--- config.mk ---
export PLATFORM = asap7
export DESIGN_NAME = load_controller
export DESIGN_NICKNAME = d
export VERILOG_FILES = /design/src/rtl/load_controller.sv
export SDC_FILE = /design/constraint.sdc
export NUM_CORES = 1
export LEC_CHECK = 0
export BUFFER_PORTS_ARGS = -buffer_cell BUFx2_ASAP7_75t_R
export CAP_MARGIN = 25
export CORE_MARGIN = 1.2
export CORE_UTILIZATION = 40
export CORNER = TC
export CTS_BUF_LIST = BUFx4_ASAP7_75t_R BUFx8_ASAP7_75t_R
export DETAILED_ROUTE_END_ITERATION = 7
export GPL_TIMING_DRIVEN = 0
export PLACE_DENSITY = 0.69
export SYNTH_ARGS = -nofsm -noshare
export SYNTH_HDL_FRONTEND = slang
export SYNTH_SLANG_ARGS = --single-unit
--- constraint.sdc ---
# times in ps, capacitances in fF
create_clock -name clk -period 291 [get_ports clk]
set_input_delay 14.55 -clock clk [delete_from_list [all_inputs] [get_ports clk]]
set_output_delay 14.55 -clock clk [all_outputs]
set_load 2 [all_outputs]
--- src/rtl/load_controller.sv ---
// Sequence-buffer load controller: accepts NUM_BUFF_REGS query/database word pairs,
// launches the scoring matrix, and supervises its completion with a cycle timeout.
module load_controller #(
   parameter int NUM_BUFF_REGS = 8,
   parameter int BUFF_CNT_W    = 3,
   parameter int CALC_TIMEOUT  = 1024
) (
   input  logic                  clk,
   input  logic                  rst,
   input  logic                  start,
   input  logic                  abort,
   input  logic                  in_valid,
   output logic                  in_ready,
   output logic                  wr_en_buff,
   output logic [BUFF_CNT_W-1:0] count,
   output logic                  calc_start,
   input  logic                  calc_done,
   output logic                  busy,
   output logic                  done,
   output logic                  timeout_err
);

   localparam int CYC_W = (CALC_TIMEOUT > 1) ? $clog2(CALC_TIMEOUT) : 1;

   localparam logic [1:0] S_IDLE = 2'd0;
   localparam logic [1:0] S_LOAD = 2'd1;
   localparam logic [1:0] S_CALC = 2'd2;
   localparam logic [1:0] S_DONE = 2'd3;

   localparam logic [BUFF_CNT_W-1:0] CNT_LAST = BUFF_CNT_W'(NUM_BUFF_REGS - 1);
   localparam logic [CYC_W-1:0]      CYC_LAST = CYC_W'(CALC_TIMEOUT - 1);

   logic [1:0]            state_q,       state_d;
   logic [BUFF_CNT_W-1:0] count_q,       count_d;
   logic [CYC_W-1:0]      cyc_q,         cyc_d;
   logic                  timeout_err_q, timeout_err_d;
   logic                  in_ready_q,    in_ready_d;
   logic                  calc_start_q,  calc_start_d;
   logic                  busy_q,        busy_d;
   logic                  done_q,        done_d;
   logic                  accept_s;
   logic                  calc_done_s;

   assign accept_s    = in_valid & in_ready_q;
   // A calc_done already high during the launch cycle belongs to a previous run.
   assign calc_done_s = calc_done & ~calc_start_q;

   always_comb begin
      state_d       = state_q;
      count_d       = count_q;
      cyc_d         = cyc_q;
      timeout_err_d = timeout_err_q;
      if (abort && (state_q != S_IDLE)) begin
         state_d = S_IDLE;
         count_d = {BUFF_CNT_W{1'b0}};
         cyc_d   = {CYC_W{1'b0}};
      end else begin
         case (state_q)
            S_IDLE: begin
               if (start) begin
                  state_d       = S_LOAD;
                  count_d       = {BUFF_CNT_W{1'b0}};
                  timeout_err_d = 1'b0;
               end else begin
                  state_d = S_IDLE;
               end
            end
            S_LOAD: begin
               if (accept_s) begin
                  if (count_q == CNT_LAST) begin
                     state_d = S_CALC;
                     count_d = {BUFF_CNT_W{1'b0}};
                     cyc_d   = {CYC_W{1'b0}};
                  end else begin
                     count_d = count_q + BUFF_CNT_W'(1);
                  end
               end else begin
                  count_d = count_q;
               end
            end
            S_CALC: begin
               if (calc_done_s) begin
                  state_d = S_DONE;
               end else if (cyc_q == CYC_LAST) begin
                  state_d       = S_IDLE;
                  timeout_err_d = 1'b1;
               end else begin
                  cyc_d = cyc_q + CYC_W'(1);
               end
            end
            S_DONE: begin
               state_d = S_IDLE;
            end
            default: begin
               state_d = S_IDLE;
               count_d = {BUFF_CNT_W{1'b0}};
               cyc_d   = {CYC_W{1'b0}};
            end
         endcase
      end
   end

   // Output flags are decoded from the next state so they are registered yet cycle-aligned.
   always_comb begin
      in_ready_d   = (state_d == S_LOAD);
      busy_d       = (state_d != S_IDLE);
      done_d       = (state_d == S_DONE);
      calc_start_d = (state_d == S_CALC) && (state_q != S_CALC);
   end

   always_ff @(posedge clk) begin
      if (rst) begin
         state_q       <= S_IDLE;
         count_q       <= {BUFF_CNT_W{1'b0}};
         cyc_q         <= {CYC_W{1'b0}};
         timeout_err_q <= 1'b0;
         in_ready_q    <= 1'b0;
         calc_start_q  <= 1'b0;
         busy_q        <= 1'b0;
         done_q        <= 1'b0;
      end else begin
         state_q       <= state_d;
         count_q       <= count_d;
         cyc_q         <= cyc_d;
         timeout_err_q <= timeout_err_d;
         in_ready_q    <= in_ready_d;
         calc_start_q  <= calc_start_d;
         busy_q        <= busy_d;
         done_q        <= done_d;
      end
   end

   assign in_ready    = in_ready_q;
   assign wr_en_buff  = accept_s;
   assign count       = count_q;
   assign calc_start  = calc_start_q;
   assign busy        = busy_q;
   assign done        = done_q;
   assign timeout_err = timeout_err_q;

endmodule

==> results.txt, run 1 <==
* Share of total power in combinational logic: about a tenth
* Crit. End Element: flop
- Fraction of final layout cells with drive strength greater than 1: 34.5%
- Routability-driven placement congestion ratio: ~0.47
* Detail Route M3 WL: 135 microns
* Xor/xnor cell area share of the yosys netlist: 0%
- The setup path with the least slack is of type reg -> reg.
- Floorplan core area: 36.6 sq um
* CTS Buf Count: 3
- STA classifies the critical path startpoint as a flop.
* Unrepaired setup endpoints after global routing: false
- Horizontal die dimension: about 8.6 microns
- The final route contains between 1,000 and 1,500 vias.
* Post-DP HPWL: 208 microns
- Portion of total power attributed to the clock network: 32.7%
- Antenna violation net count after detailed routing: 0
- Distinct cells, synth: 26
* Vias in the first global route: 1,116
- Derived from the worst setup path, the maximum achievable clock frequency is between 3000 and 4000 MHz.
* DRC violation total after the first TritonRoute iteration: 30
- After detailed routing, the wire length on M2 is 112 microns.
- The finished cells cover 18.4 sq um.
- Max-cap violations in this run came to 0.
* Number of H-tree branching levels: 1
- In this run the vertical extent of the chip is ~8.6 microns.
- The share of synthesized area in the top cell type comes to 37.4%.
- The initialized floorplan defines 22 standard-cell rows.
* Largest net degree at the start of global routing: 13
* Required time of the worst setup path: 333 ps
- Number of port buffers: 14
- CTS saw 20 sinks.
- Of the synthesized area, sequential elements account for 37.4%.
- Adding up every negative setup slack in the final design gives 0 ps.
- Net count of the mapped netlist: 132
- DR DRC count: 0
- Setup violations remaining at the end of the flow were counted as 0.
* Status: complete, no violations
- Along the worst path, the maximum fanout reaches 7.
* Cell internal power dissipation: roughly 0.00011 W
- In this run, synthesis produced a sequential element count of 20.
* Worst slew margin: 81.1%
- The detailed router used layers up to and including M5.
* Worst clock skew on the final layout: 3.42 ps
- For this configuration, the core starts out at a cell density of ~43%.
- I/O pin cnt: 15
- The tree is rooted in a BUFx4.
- The critical path starts at state_q[0]$_SDFF_PP0_.
- Static leakage: 16.4 nW
- Post-CTS setup repair buffer count: 0
- Peak supply drop: ~2.1 mV
- The slowest stage of the critical path belongs to the cell DFFHQNx1.
* Syn avg cell area: 0.124 sq um
* Pin slew with the least headroom to its limit: 60.5 ps
- The worst register-to-register path begins at state_q[0]$_SDFF_PP0_.
- Overflow left after global routing: 0
- The worst path uses 94.5% of the clock period.
- Worst Hold Class: in -> reg
* Final period demand of the worst path: 275 ps
- Summing all placed instances gives a cell area of 17.9 sq um.
* Power density normalized to cell area: roughly 7900 nW/um^2
- After the last flow step, the layout net total stands at 152.
- Final core utilization: between 50% and 60%
- The filler cells instantiated in the layout total between 200 and 250.
* Number of detailed-routing iterations run before antenna repair: 2
- The number of antenna diodes in the final layout is 0.
- Summed over all layers, the routed wires come to 271 microns.
* First-pass GRT wire length: 462 microns
- Leading post-synthesis cells by cell area: DFFHQNx1 37%, OA21x2 5.9%, INVx1 4.8%, AND3x1 4.5%, OAI21x1 4.5%
- Max Slew Vio Count: 0
- Summing the areas of all fa, ha and maj instances in the mapped netlist gives 0% of the synthesized area.
- Count of warnings emitted by yosys: 1
* Routed wire length on M4: between 10 and 15 microns
- The clock passes through at most 2 buffers.
* Clock latency at the later pin of the worst-skew pair: 53 ps
- Together, buffers and inverters on the worst path number 1.
- TritonCTS built the clock tree.
- Gate Count Post-Synth: 126
- After synthesis, the largest family of logic cells by area is simple AND/OR/NAND/NOR gates.
- Reg area: roughly 5.8 sq um
* Syn-to-layout area delta: 17.7%
* Count of final hold-check violations: 0
- Crit path max-delay family: compound AO/OA/AOI/OAI gates
- The mapped netlist covers 15.6 sq um.
* Post-synthesis compound-gate area fraction: 25.7%
- On the worst path, the slowest cell contributes a delay of 78 ps.
* Min-Delay Startpoint: abort
- Using the TritonRoute via totals, the vias-per-cell ratio works out to between 6 and 7.
* Critical path arrival: 316 ps
- Total Routing Usage GR: 4.65%
- Summing the areas of all and, or, nand and nor instances in the mapped netlist gives 29.7% of the synthesized area.
- Total die area: 74.7 sq um
- Critical Path, Cell by Cell: NAND2x1 > AO21x1 > OR4x1 > BUFx2 > OAI21x1 > OA21x2
* Portion of total power attributed to sequential cells: 57.0%
- Net switching fraction of the power: between 20% and 30%
* Area occupied by multi-input gates: 8.65 sq um
* Library cell with the largest summed area after synthesis: DFFHQNx1
* Power spent charging and discharging nets: 0.0000367 W
- Clock transition time at the flip-flop clock pins of the worst setup and hold paths: approximately 25 ps
* Average wire per cell in the routed design: between 1 and 1.5 microns
-- logic make-up after synthesis --
| kind of cell | Yosys count |
|---|---|
| buf+inv | 21 |
| simple gates | 50 |
| flops | 20 |
| compound gates | 35 |
-- flip-flops by register name (all words and copies together), names as in the netlist --
name / flops
busy: 1
calc_start: 1
count: 3
cyc_q: 10
done: 1
in_ready: 1
state_q: 2
timeout_err: 1
-- cells in the mapped netlist --
master and n:
OA21x2 9, AOI22x1 1, NOR3x1 1, OA31x2 1, BUFx2 2, AO32x1 5
OAI21x1 6, AND3x1 8, AND2x2 6, OR2x2 7, OR3x1 6, OR5x1 1
BUFx3 1, AO21x1 4, INVx1 17, BUFx6f 1, NAND2x1 6, AOI21x1 4
NOR2x1 7, OA211x2 3, AO22x1 1, AND2x4 1, OAI22x1 1, DFFHQNx1 20
OR4x1 5, AND4x1 2
-- cell type report --
class	count	share of cell area [%]
multi-input cells	85	47.1
inverters	17	4.05
flip-flops and latches	20	31.8
clock buffers	3	1.67
clock inverters	1	0.397
well taps	44	6.99
plain buffers	4	2.07
repair buffers	15	5.96
-- power by group through the flow --
stage | combinational, W | sequential (W) | clock [W]
6_report | 0.0000150 | 0.0000831 | 0.0000476
3_5_place_dp | 0.0000148 | 0.0000866 | 0
2_1_floorplan | 0.0000112 | 0.0000865 | 0
4_1_cts | 0.0000151 | 0.0000831 | 0.0000488
5_1_grt | 0.0000158 | 0.0000832 | 0.0000516
3_3_place_gp | 0.0000146 | 0.0000866 | 0
-- worst reg2reg max path, delay by kind of cell (launching register included) --
family	cells	stage delay (ps)
AND/OR/NAND/NOR	2	70
buffers and inverters	1	32
flip-flops	1	78
AO/OA/AOI/OAI	3	84
-- layer usage --
| metal | global-route usage, % | up-vias |
|---|---|---|
| M6 | 0 | 0 |
| M3 | 9.39 | 38 |
| M5 | 1.86 | 0 |
| M7 | 0 | - |
| M2 | 9.70 | 619 |
| M1 | - | 478 |
| M4 | 1.62 | 11 |
-- placed cells by master (no fill, tap or decap), types with 2 or more instances in the layout --
master	n
AND3x1	8
AOI21x1	4
AND4x1	2
INVx1	17
AND2x2	6
NOR2x1	7
AO21x1	4
DFFHQNx1	20
OA21x2	9
BUFx4	3
OAI21x1	6
OA211x2	3
OR4x1	5
OR3x1	6
AO32x1	5
OR2x2	7
NAND2x1	6
BUFx2	17
-- through the flow --
step | total power [W] | setup slack, ps | std cells | hold slack (ps)
after CTS | 0.000147 | 17.9 | 189 | 3.66
after detailed placement | 0.000101 | 17.2 | 184 | 50.6
after global placement | 0.000101 | 20.8 | 184 | 50.3
final | 0.000146 | 16.1 | 189 | 3.93
after floorplan | 0.0000977 | 36.6 | 126 | 26.3
after global routing | 0.000151 | 7.11 | 189 | 3.54
-- repair_timing --
item | in CTS | in global routing
endpoints found under the hold margin | 1 | 0
hold buffers | 1 | 0
gates resized for setup | 0 | 0
-- final timing paths --
path                                              end  slack (ps)  cells after the start
worst min register to register  cyc_q[9]$_SDFFE_PP0P_          51                      1
worst max register to register  cyc_q[1]$_SDFFE_PP0P_          16                      6
worst min-delay path              in_ready$_SDFF_PP0_           4                      3
worst max-delay path            cyc_q[1]$_SDFFE_PP0P_          16                      6
Note: power is estimated with default switching activity, not from simulation.
==> inputs of run 2 (changes only) <==
--- a/config.mk
+++ b/config.mk
@@ -8,12 +8,12 @@
 export BUFFER_PORTS_ARGS = -buffer_cell BUFx2_ASAP7_75t_R
 export CAP_MARGIN = 25
 export CORE_MARGIN = 1.2
-export CORE_UTILIZATION = 40
+export CORE_UTILIZATION = 59
 export CORNER = TC
 export CTS_BUF_LIST = BUFx4_ASAP7_75t_R BUFx8_ASAP7_75t_R
 export DETAILED_ROUTE_END_ITERATION = 7
 export GPL_TIMING_DRIVEN = 0
-export PLACE_DENSITY = 0.69
+export PLACE_DENSITY = 0.91
 export SYNTH_ARGS = -nofsm -noshare
 export SYNTH_HDL_FRONTEND = slang
 export SYNTH_SLANG_ARGS = --single-unit
==> run 2 against run 1 <==
Against the previous run:
- sequential power is essentially flat
- non-clock buffer count is the same
- sequential share of layout area grew 0.54 points
- setup slack gained 5.1 ps
==> results.txt, run 2 (synthesis results as in run 1) <==
- Status: complete, no violations (unchanged)
* Static leakage: 16.3 nW (was 16.4 nW)
- The remaining global-route overflow came to 0 (unchanged).
- Share of total power in combinational logic: 10.7% (was 10.3%)
- Portion of total power attributed to the clock network: 30.1% (was 32.7%)
- Vias: 1,140 (was 1,146)
- The worst ir drop on vdd was 3.06 mV (was 2.13 mV).
- Commonest non-fill, non-tap cell in the layout: DFFHQNx1 (unchanged)
- Commonest cells after routing, fill and taps aside: 20 x DFFHQNx1, 17 x INVx1, 17 x BUFx2 (unchanged)
- Part of the cycle the worst path needs: 92.7% (was 94.5%)
- Floorplan die height: 7.54 microns (was 8.65 microns)
- Kind of critical path: reg -> reg (unchanged)
* Cell internal power dissipation: 0.000108 W (was 0.000109 W)
- Worst Hold Class: in -> reg (unchanged)
* Setup TNS: 0 ps (unchanged)
* Unrepaired setup endpoints after global routing: false (unchanged)
* Diode count: 0 (unchanged)
- Mean number of vias per cell: 6.33 (was 6.06)
* Max FFs per register: 10 (unchanged)
* Placement row count: 18 (was 22)
- The placement-stage cell area came to 17.7 sq um (was 17.9 sq um).
- The share of layout cells above drive strength 1 is 34.0% (was 34.5%).
* Net count, final: 152 (unchanged)
- The max-slew violation count came to 0 (unchanged).
- I/O pin cnt: 15 (unchanged)
- The wire length reported by the detailed router is 256 microns (was 271 microns).
* Net switching fraction of the power: 23.3% (was 25.2%)
- Worst slew margin: 81.7% (was 81.1%)
- The register containing the most flip-flops in the final layout was cyc_q (unchanged).
- The total global-route track usage came to 5.74% (was 4.65%).
- Required time of the worst setup path: 332 ps (was 333 ps)
- Power spent charging and discharging nets: 0.0000327 W (was 0.0000367 W)
- CTS Buf Count: 3 (unchanged)
- The global-route wire length before repair was 440 microns (was 462 microns).
* Fmax: 3710 MHz (was 3640 MHz)
- Clock tree from TritonCTS: built (unchanged)
* Setup violators final: 0 (unchanged)
* Post-DP HPWL: 200 microns (was 208 microns)
* Post-CTS setup repair buffer count: 0 (unchanged)
- The number of port buffers came to 14 (unchanged).
- The routed wire length per instance was 1.42 microns (was 1.43 microns).
* Syn-to-layout area delta: 15.7% (was 17.7%)
- Portion of total power attributed to sequential cells: 59.2% (was 57.0%)
- The setup skew after layout came to 2.48 ps (was 3.42 ps).
- Max-cap viol count: 0 (unchanged)
* Antenna violation net count after detailed routing: 0 (unchanged)
- The starting density of the core was 63.2% (was 42.7%).
- The number of clock sinks seen by CTS is 20 (unchanged).
- Crit. End Element: flop (unchanged)
- The floorplan core area was 24.7 sq um (was 36.6 sq um).
- Count of final hold-check violations: 0 (unchanged)
- Power density normalized to cell area: 7780 nW/um^2 (was 7940 nW/um^2)
- The number of global-route vias before repair is 1,050 (was 1,116).
- Worst Path Max Fanout: 7 (unchanged)
- The worst setup slack for register-to-register paths came to 21 ps (was 16 ps).
- The clock-pin slew of the registers on the worst-case setup and hold paths was 22 ps (was 25 ps).
- The deepest level of the CTS H-tree came to 1 (unchanged).
* Final period demand of the worst path: 270 ps (was 275 ps)
* Clock root buffer master: BUFx4 (unchanged)
- The arrival time of data at the critical path endpoint was 311 ps (was 316 ps).
* Largest net degree at the start of global routing: 11 (was 13)
- The global placement routability congestion came to 0.492 (was 0.475).
- The final design area excluding fillers came to 18.1 sq um (was 18.4 sq um).
- The initial detailed-routing violation count was 17 (was 30).
- The insertion delay to the later sink of the worst-skew pair was 51 ps (was 53 ps).
- DR DRC count: 0 (unchanged)
* Kind of launch point of the worst setup path: flop (unchanged)
- Horizontal die dimension: 7.54 microns (was 8.65 microns)
- Number of detailed-routing iterations run before antenna repair: 2 (unchanged)
* Cells resized by post-CTS repair: 0 (unchanged)
- Total die area: 56.9 sq um (was 74.7 sq um)
- Pin slew with the least headroom to its limit: 58.7 ps (was 60.5 ps)
- The number of buffers on the longest clock path came to 2 (unchanged).
-- run 2: changes by cell type in the layout (fill, tap and decap cells not counted), sizes merged --
| cell | change |
|---|---|
| INV | -1 |
-- run 2: cell type report --
type | count | area [sq um]
well taps | 36 | 1.05
plain buffers | 4 | 0.379
repair buffers | 15 | 1.09
multi-input cells | 85 | 8.65
flip-flops and latches | 20 | 5.83
clock buffers | 3 | 0.306
fillers | 116 | 6.62
inverters | 17 | 0.744
-- run 2: through the flow --
| step | std cells | setup WS [ps] | power (W) | utilization, % | hold WS (ps) |
|---|---|---|---|---|---|
| after global placement | 176 | 22.7 | 0.000101 | 71.6 | 49.1 |
| after CTS | 180 | 22.0 | 0.000141 | 73.2 | 7.54 |
| after floorplan | 126 | 36.6 | 0.0000977 | - | 26.3 |
| after global routing | 180 | 12.2 | 0.000144 | 73.2 | 8.07 |
| final | 180 | 21.2 | 0.000141 | 73.2 | 7.15 |
| after detailed placement | 176 | 21.3 | 0.000101 | 71.6 | 50.3 |
-- run 2: worst paths after layout --
path / start / endpoint / depth (start not counted)
setup reg to reg: state_q[0]$_SDFF_PP0_ / cyc_q[4]$_SDFFE_PP0P_ / 6
hold / removal: abort / cyc_q[9]$_SDFFE_PP0P_ / 4
setup / recovery: state_q[0]$_SDFF_PP0_ / cyc_q[4]$_SDFFE_PP0P_ / 6
hold reg to reg: cyc_q[9]$_SDFFE_PP0P_ / cyc_q[9]$_SDFFE_PP0P_ / 1
-- run 2: power by group through the flow --
stage	combinational (W)	sequential, W	clock, W
2_1_floorplan	0.0000112	0.0000865	0
3_3_place_gp	0.0000145	0.0000866	0
3_5_place_dp	0.0000146	0.0000866	0
4_1_cts	0.0000149	0.0000832	0.0000428
5_1_grt	0.0000158	0.0000832	0.0000450
6_report	0.0000150	0.0000832	0.0000423
-- run 2: layer usage --
metal | vias up | wire length [microns] | track usage (%)
M7 | - | 0 | 0
M6 | 0 | 0 | 0
M5 | 0 | 11 | 2.28
M4 | 13 | 25 | 1.87
M3 | 77 | 115 | 10.1
M2 | 573 | 103 | 13.9
M1 | 477 | - | -
-- run 2: timing repair --
| item | in CTS | in global routing |
|---|---|---|
| hold buffers | 1 | 0 |
| endpoints found under the hold margin | 1 | 0 |
| setup endpoints to repair | 0 | 0 |
-- run 2: critical path: stages, from the launching register on --
cell      delay (ps)
DFFHQNx1          76
NAND2x1           26
AO21x1            42
OR4x1             42
BUFx2             32
OAI21x1           17
OA21x2            23
==> inputs of run 3 (changes only) <==
--- a/config.mk
+++ b/config.mk
@@ -12,7 +12,6 @@
 export CORNER = TC
 export CTS_BUF_LIST = BUFx4_ASAP7_75t_R BUFx8_ASAP7_75t_R
 export DETAILED_ROUTE_END_ITERATION = 7
-export GPL_TIMING_DRIVEN = 0
 export PLACE_DENSITY = 0.91
 export SYNTH_ARGS = -nofsm -noshare
 export SYNTH_HDL_FRONTEND = slang
==> run 3 against run 2 <==
Against the previous run:
- via count is 6.3% higher
- non-clock buffer count grew 3
- die area unchanged
- fmax down 2.2%
- clock power is 31% higher
- total power rose by 9.6%
- global-route usage is 0.71 points higher
==> results.txt, run 3 (synthesis results as in run 1) <==
* Routed length on M2: 100 microns (was 103 microns)
* Commonest non-fill, non-tap cell in the layout: DFFHQNx1 (unchanged)
- Average wire per cell in the routed design: 1.57 microns (was 1.42 microns)
- The remaining global-route overflow was 0 (unchanged).
* Clock root buffer master: BUFx4 (unchanged)
* Pin slew with the least headroom to its limit: 89.7 ps (was 58.7 ps)
- Max-cap viol count: 0 (unchanged)
- The top layer used by detailed routing is M5 (unchanged).
- Crit path max-delay family: simple AND/OR/NAND/NOR gates (was compound AO/OA/AOI/OAI gates)
- The area occupied by multi-input gates is 8.65 sq um (unchanged).
- The critical path start-end classification is reg -> reg (unchanged).
- The number of nets with antenna violations after detailed routing came to 0 (unchanged).
- The worst-case headroom to the max-slew limit was 72.0% (was 81.7%).
- Max FFs per register: 10 (unchanged)
* Floorplan die height: 7.54 microns (unchanged)
* Number of detailed-routing iterations run before antenna repair: 2 (unchanged)
- The final design area excluding fillers was 18.5 sq um (was 18.1 sq um).
- Diode count: 0 (unchanged)
- Count of final hold-check violations: 0 (unchanged)
- The register containing the most flip-flops in the final layout is cyc_q (unchanged).
- The largest net degree at the start of global routing came to 13 (was 11).
* Max Slew Vio Count: 0 (unchanged)
- Cells resized by post-CTS repair: 0 (unchanged)
* Clock latency at the later pin of the worst-skew pair: 52 ps (was 51 ps)
* Number of buffers and inverters on the critical path: 0 (was 1)
* Clock transition time at the flip-flop clock pins of the worst setup and hold paths: 23 ps (was 22 ps)
- Total die area: 56.9 sq um (unchanged)
* Fmax: 3630 MHz (was 3710 MHz)
- Number of H-tree branching levels: 1 (unchanged)
* TritonCTS sink count: 20 (unchanged)
- The power density relative to cell area came to 8350 nW/um^2 (was 7780 nW/um^2).
- The floorplan core area is 24.7 sq um (unchanged).
- The routed length on M4 is 31 microns (was 25 microns).
- Syn-to-layout area delta: 18.3% (was 15.7%)
- Post-CTS setup repair buffer count: 0 (unchanged)
* Setup violators final: 0 (unchanged)
* Reg area: 5.83 sq um (unchanged)
* Static leakage: 17.0 nW (was 16.3 nW)
- Vias: 1,212 (was 1,140)
- Detail Route M3 WL: 141 microns (was 115 microns)
- Crit. End Element: flop (unchanged)
* DR DRC count: 0 (unchanged)
- Total placed instance area: 17.9 sq um (was 17.7 sq um)
- The sum of negative setup slack is 0 ps (unchanged).
- Critical path's slowest cell: DFFHQNx1 (unchanged)
- Critical Path, Cell by Cell: OR4x1 > NOR3x1 > OR3x1 > AO32x1 > OA21x2 (was NAND2x1 > AO21x1 > OR4x1 > BUFx2 > OAI21x1 > OA21x2)
- Worst clock skew on the final layout: 3.16 ps (was 2.48 ps)
- Worst Path Max Fanout: 12 (was 7)
- Net count, final: 155 (was 152)
- Final-layout fill cell count: 129 (was 116)
- The number of port buffers is 14 (unchanged).
- The share of layout cells above drive strength 1 was 35.8% (was 34.0%).
- Clock tree from TritonCTS: built (unchanged)
- The share of the core filled with cells was 74.8% (was 73.2%).
- Final period demand of the worst path: 276 ps (was 270 ps)
- The die width was 7.54 microns (unchanged).
* Commonest cells after routing, fill and taps aside: 20 x DFFHQNx1, 17 x INVx1, 15 x BUFx2 (was 20 x DFFHQNx1, 17 x INVx1, 17 x BUFx2)
- The starting density of the core is 63.2% (unchanged).
* Required time of the worst setup path: 334 ps (was 332 ps)
* Total Routing Usage GR: 6.46% (was 5.74%)
- Unrepaired setup endpoints after global routing: false (unchanged)
- Vias in the first global route: 1,104 (was 1,050)
- The startpoint type of the worst setup path was a flop (unchanged).
* CTS Buf Count: 3 (unchanged)
* Status: complete, no violations (unchanged)
- The standard-cell row count is 18 (unchanged).
- Mean number of vias per cell: 6.59 (was 6.33)
* DRC violation total after the first TritonRoute iteration: 34 (was 17)
- Post-DP HPWL: 218 microns (was 200 microns)
- The wire length reported by the detailed router is 288 microns (was 256 microns).
- Critical path arrival: 318 ps (was 311 ps)
* Worst Hold Class: in -> reg (unchanged)
- Maximum clock path buffer count: 2 (unchanged)
- Routability-driven placement congestion ratio: 0.493 (was 0.492)
- The number of primary I/O pins came to 15 (unchanged).
- CP peak stage delay: 67 ps (was 76 ps)
- The share of the clock period used by the worst path after layout is 94.8% (was 92.7%).
* First-pass GRT wire length: 480 microns (was 440 microns)
- The worst ir drop on vdd was 5.13 mV (was 3.06 mV).
* Post-layout power: 0.000154 W (was 0.000141 W)
[run 3: worst paths after layout]
| check | from | depth (start not counted) | slack (ps) | to |
|---|---|---|---|---|
| max | cyc_q[2]$_SDFFE_PP0P_ | 5 | 15 | cyc_q[5]$_SDFFE_PP0P_ |
| min | abort | 3 | 5 | in_ready$_SDFF_PP0_ |
| max reg2reg | cyc_q[2]$_SDFFE_PP0P_ | 5 | 15 | cyc_q[5]$_SDFFE_PP0P_ |
| min reg2reg | cyc_q[9]$_SDFFE_PP0P_ | 1 | 51 | cyc_q[9]$_SDFFE_PP0P_ |
[run 3: timing repair]
item                                    4_1_cts  5_1_grt
hold endpoints to repair                      1        0
endpoints found under the setup margin        0        0
hold buffers                                  1        0
[run 3: area by class of cell]
cell class	instances	area share, %
clock buffers	4	2.61
flip-flops and latches	20	31.6
repair buffers	22	9.24
well taps	36	5.69
multi-input cells	85	46.8
inverters	17	4.03
[run 3: tightest hold or removal path: cells and delay by family]
kind                   cells  cell delay, ps
AOI/OAI and AO/OA          1              22
and+or+nand+nor            1              18
buffers and inverters      1              19
[run 3: per-layer routing]
metal | track usage [%] | vias to the layer above
M3 | 12.0 | 87
M1 | - | 484
M5 | 3.53 | 0
M6 | 0 | 0
M7 | 0 | -
M4 | 1.94 | 15
M2 | 14.2 | 626
[run 3: stage by stage]
stage                     setup slack [ps]  hold slack, ps  instances
after CTS                             20.6            4.98        184
final                                 15.3            4.92        184
after global placement                24.5            49.0        179
after global routing                  10.9            2.63        184
after floorplan                       36.6            26.3        126
after detailed placement              18.7            49.3        179
[run 3: power breakdown]
| group | total [W] | leakage [nW] | switching [W] | internal, W |
|---|---|---|---|---|
| clock | 0.0000553 | 0.597 | 0.0000252 | 0.0000302 |
| combinational | 0.0000157 | 12.0 | 0.00000842 | 0.00000730 |
| sequential | 0.0000830 | 4.40 | 0.000000969 | 0.0000820 |
| total | 0.000154 | 17.0 | 0.0000346 | 0.000119 |
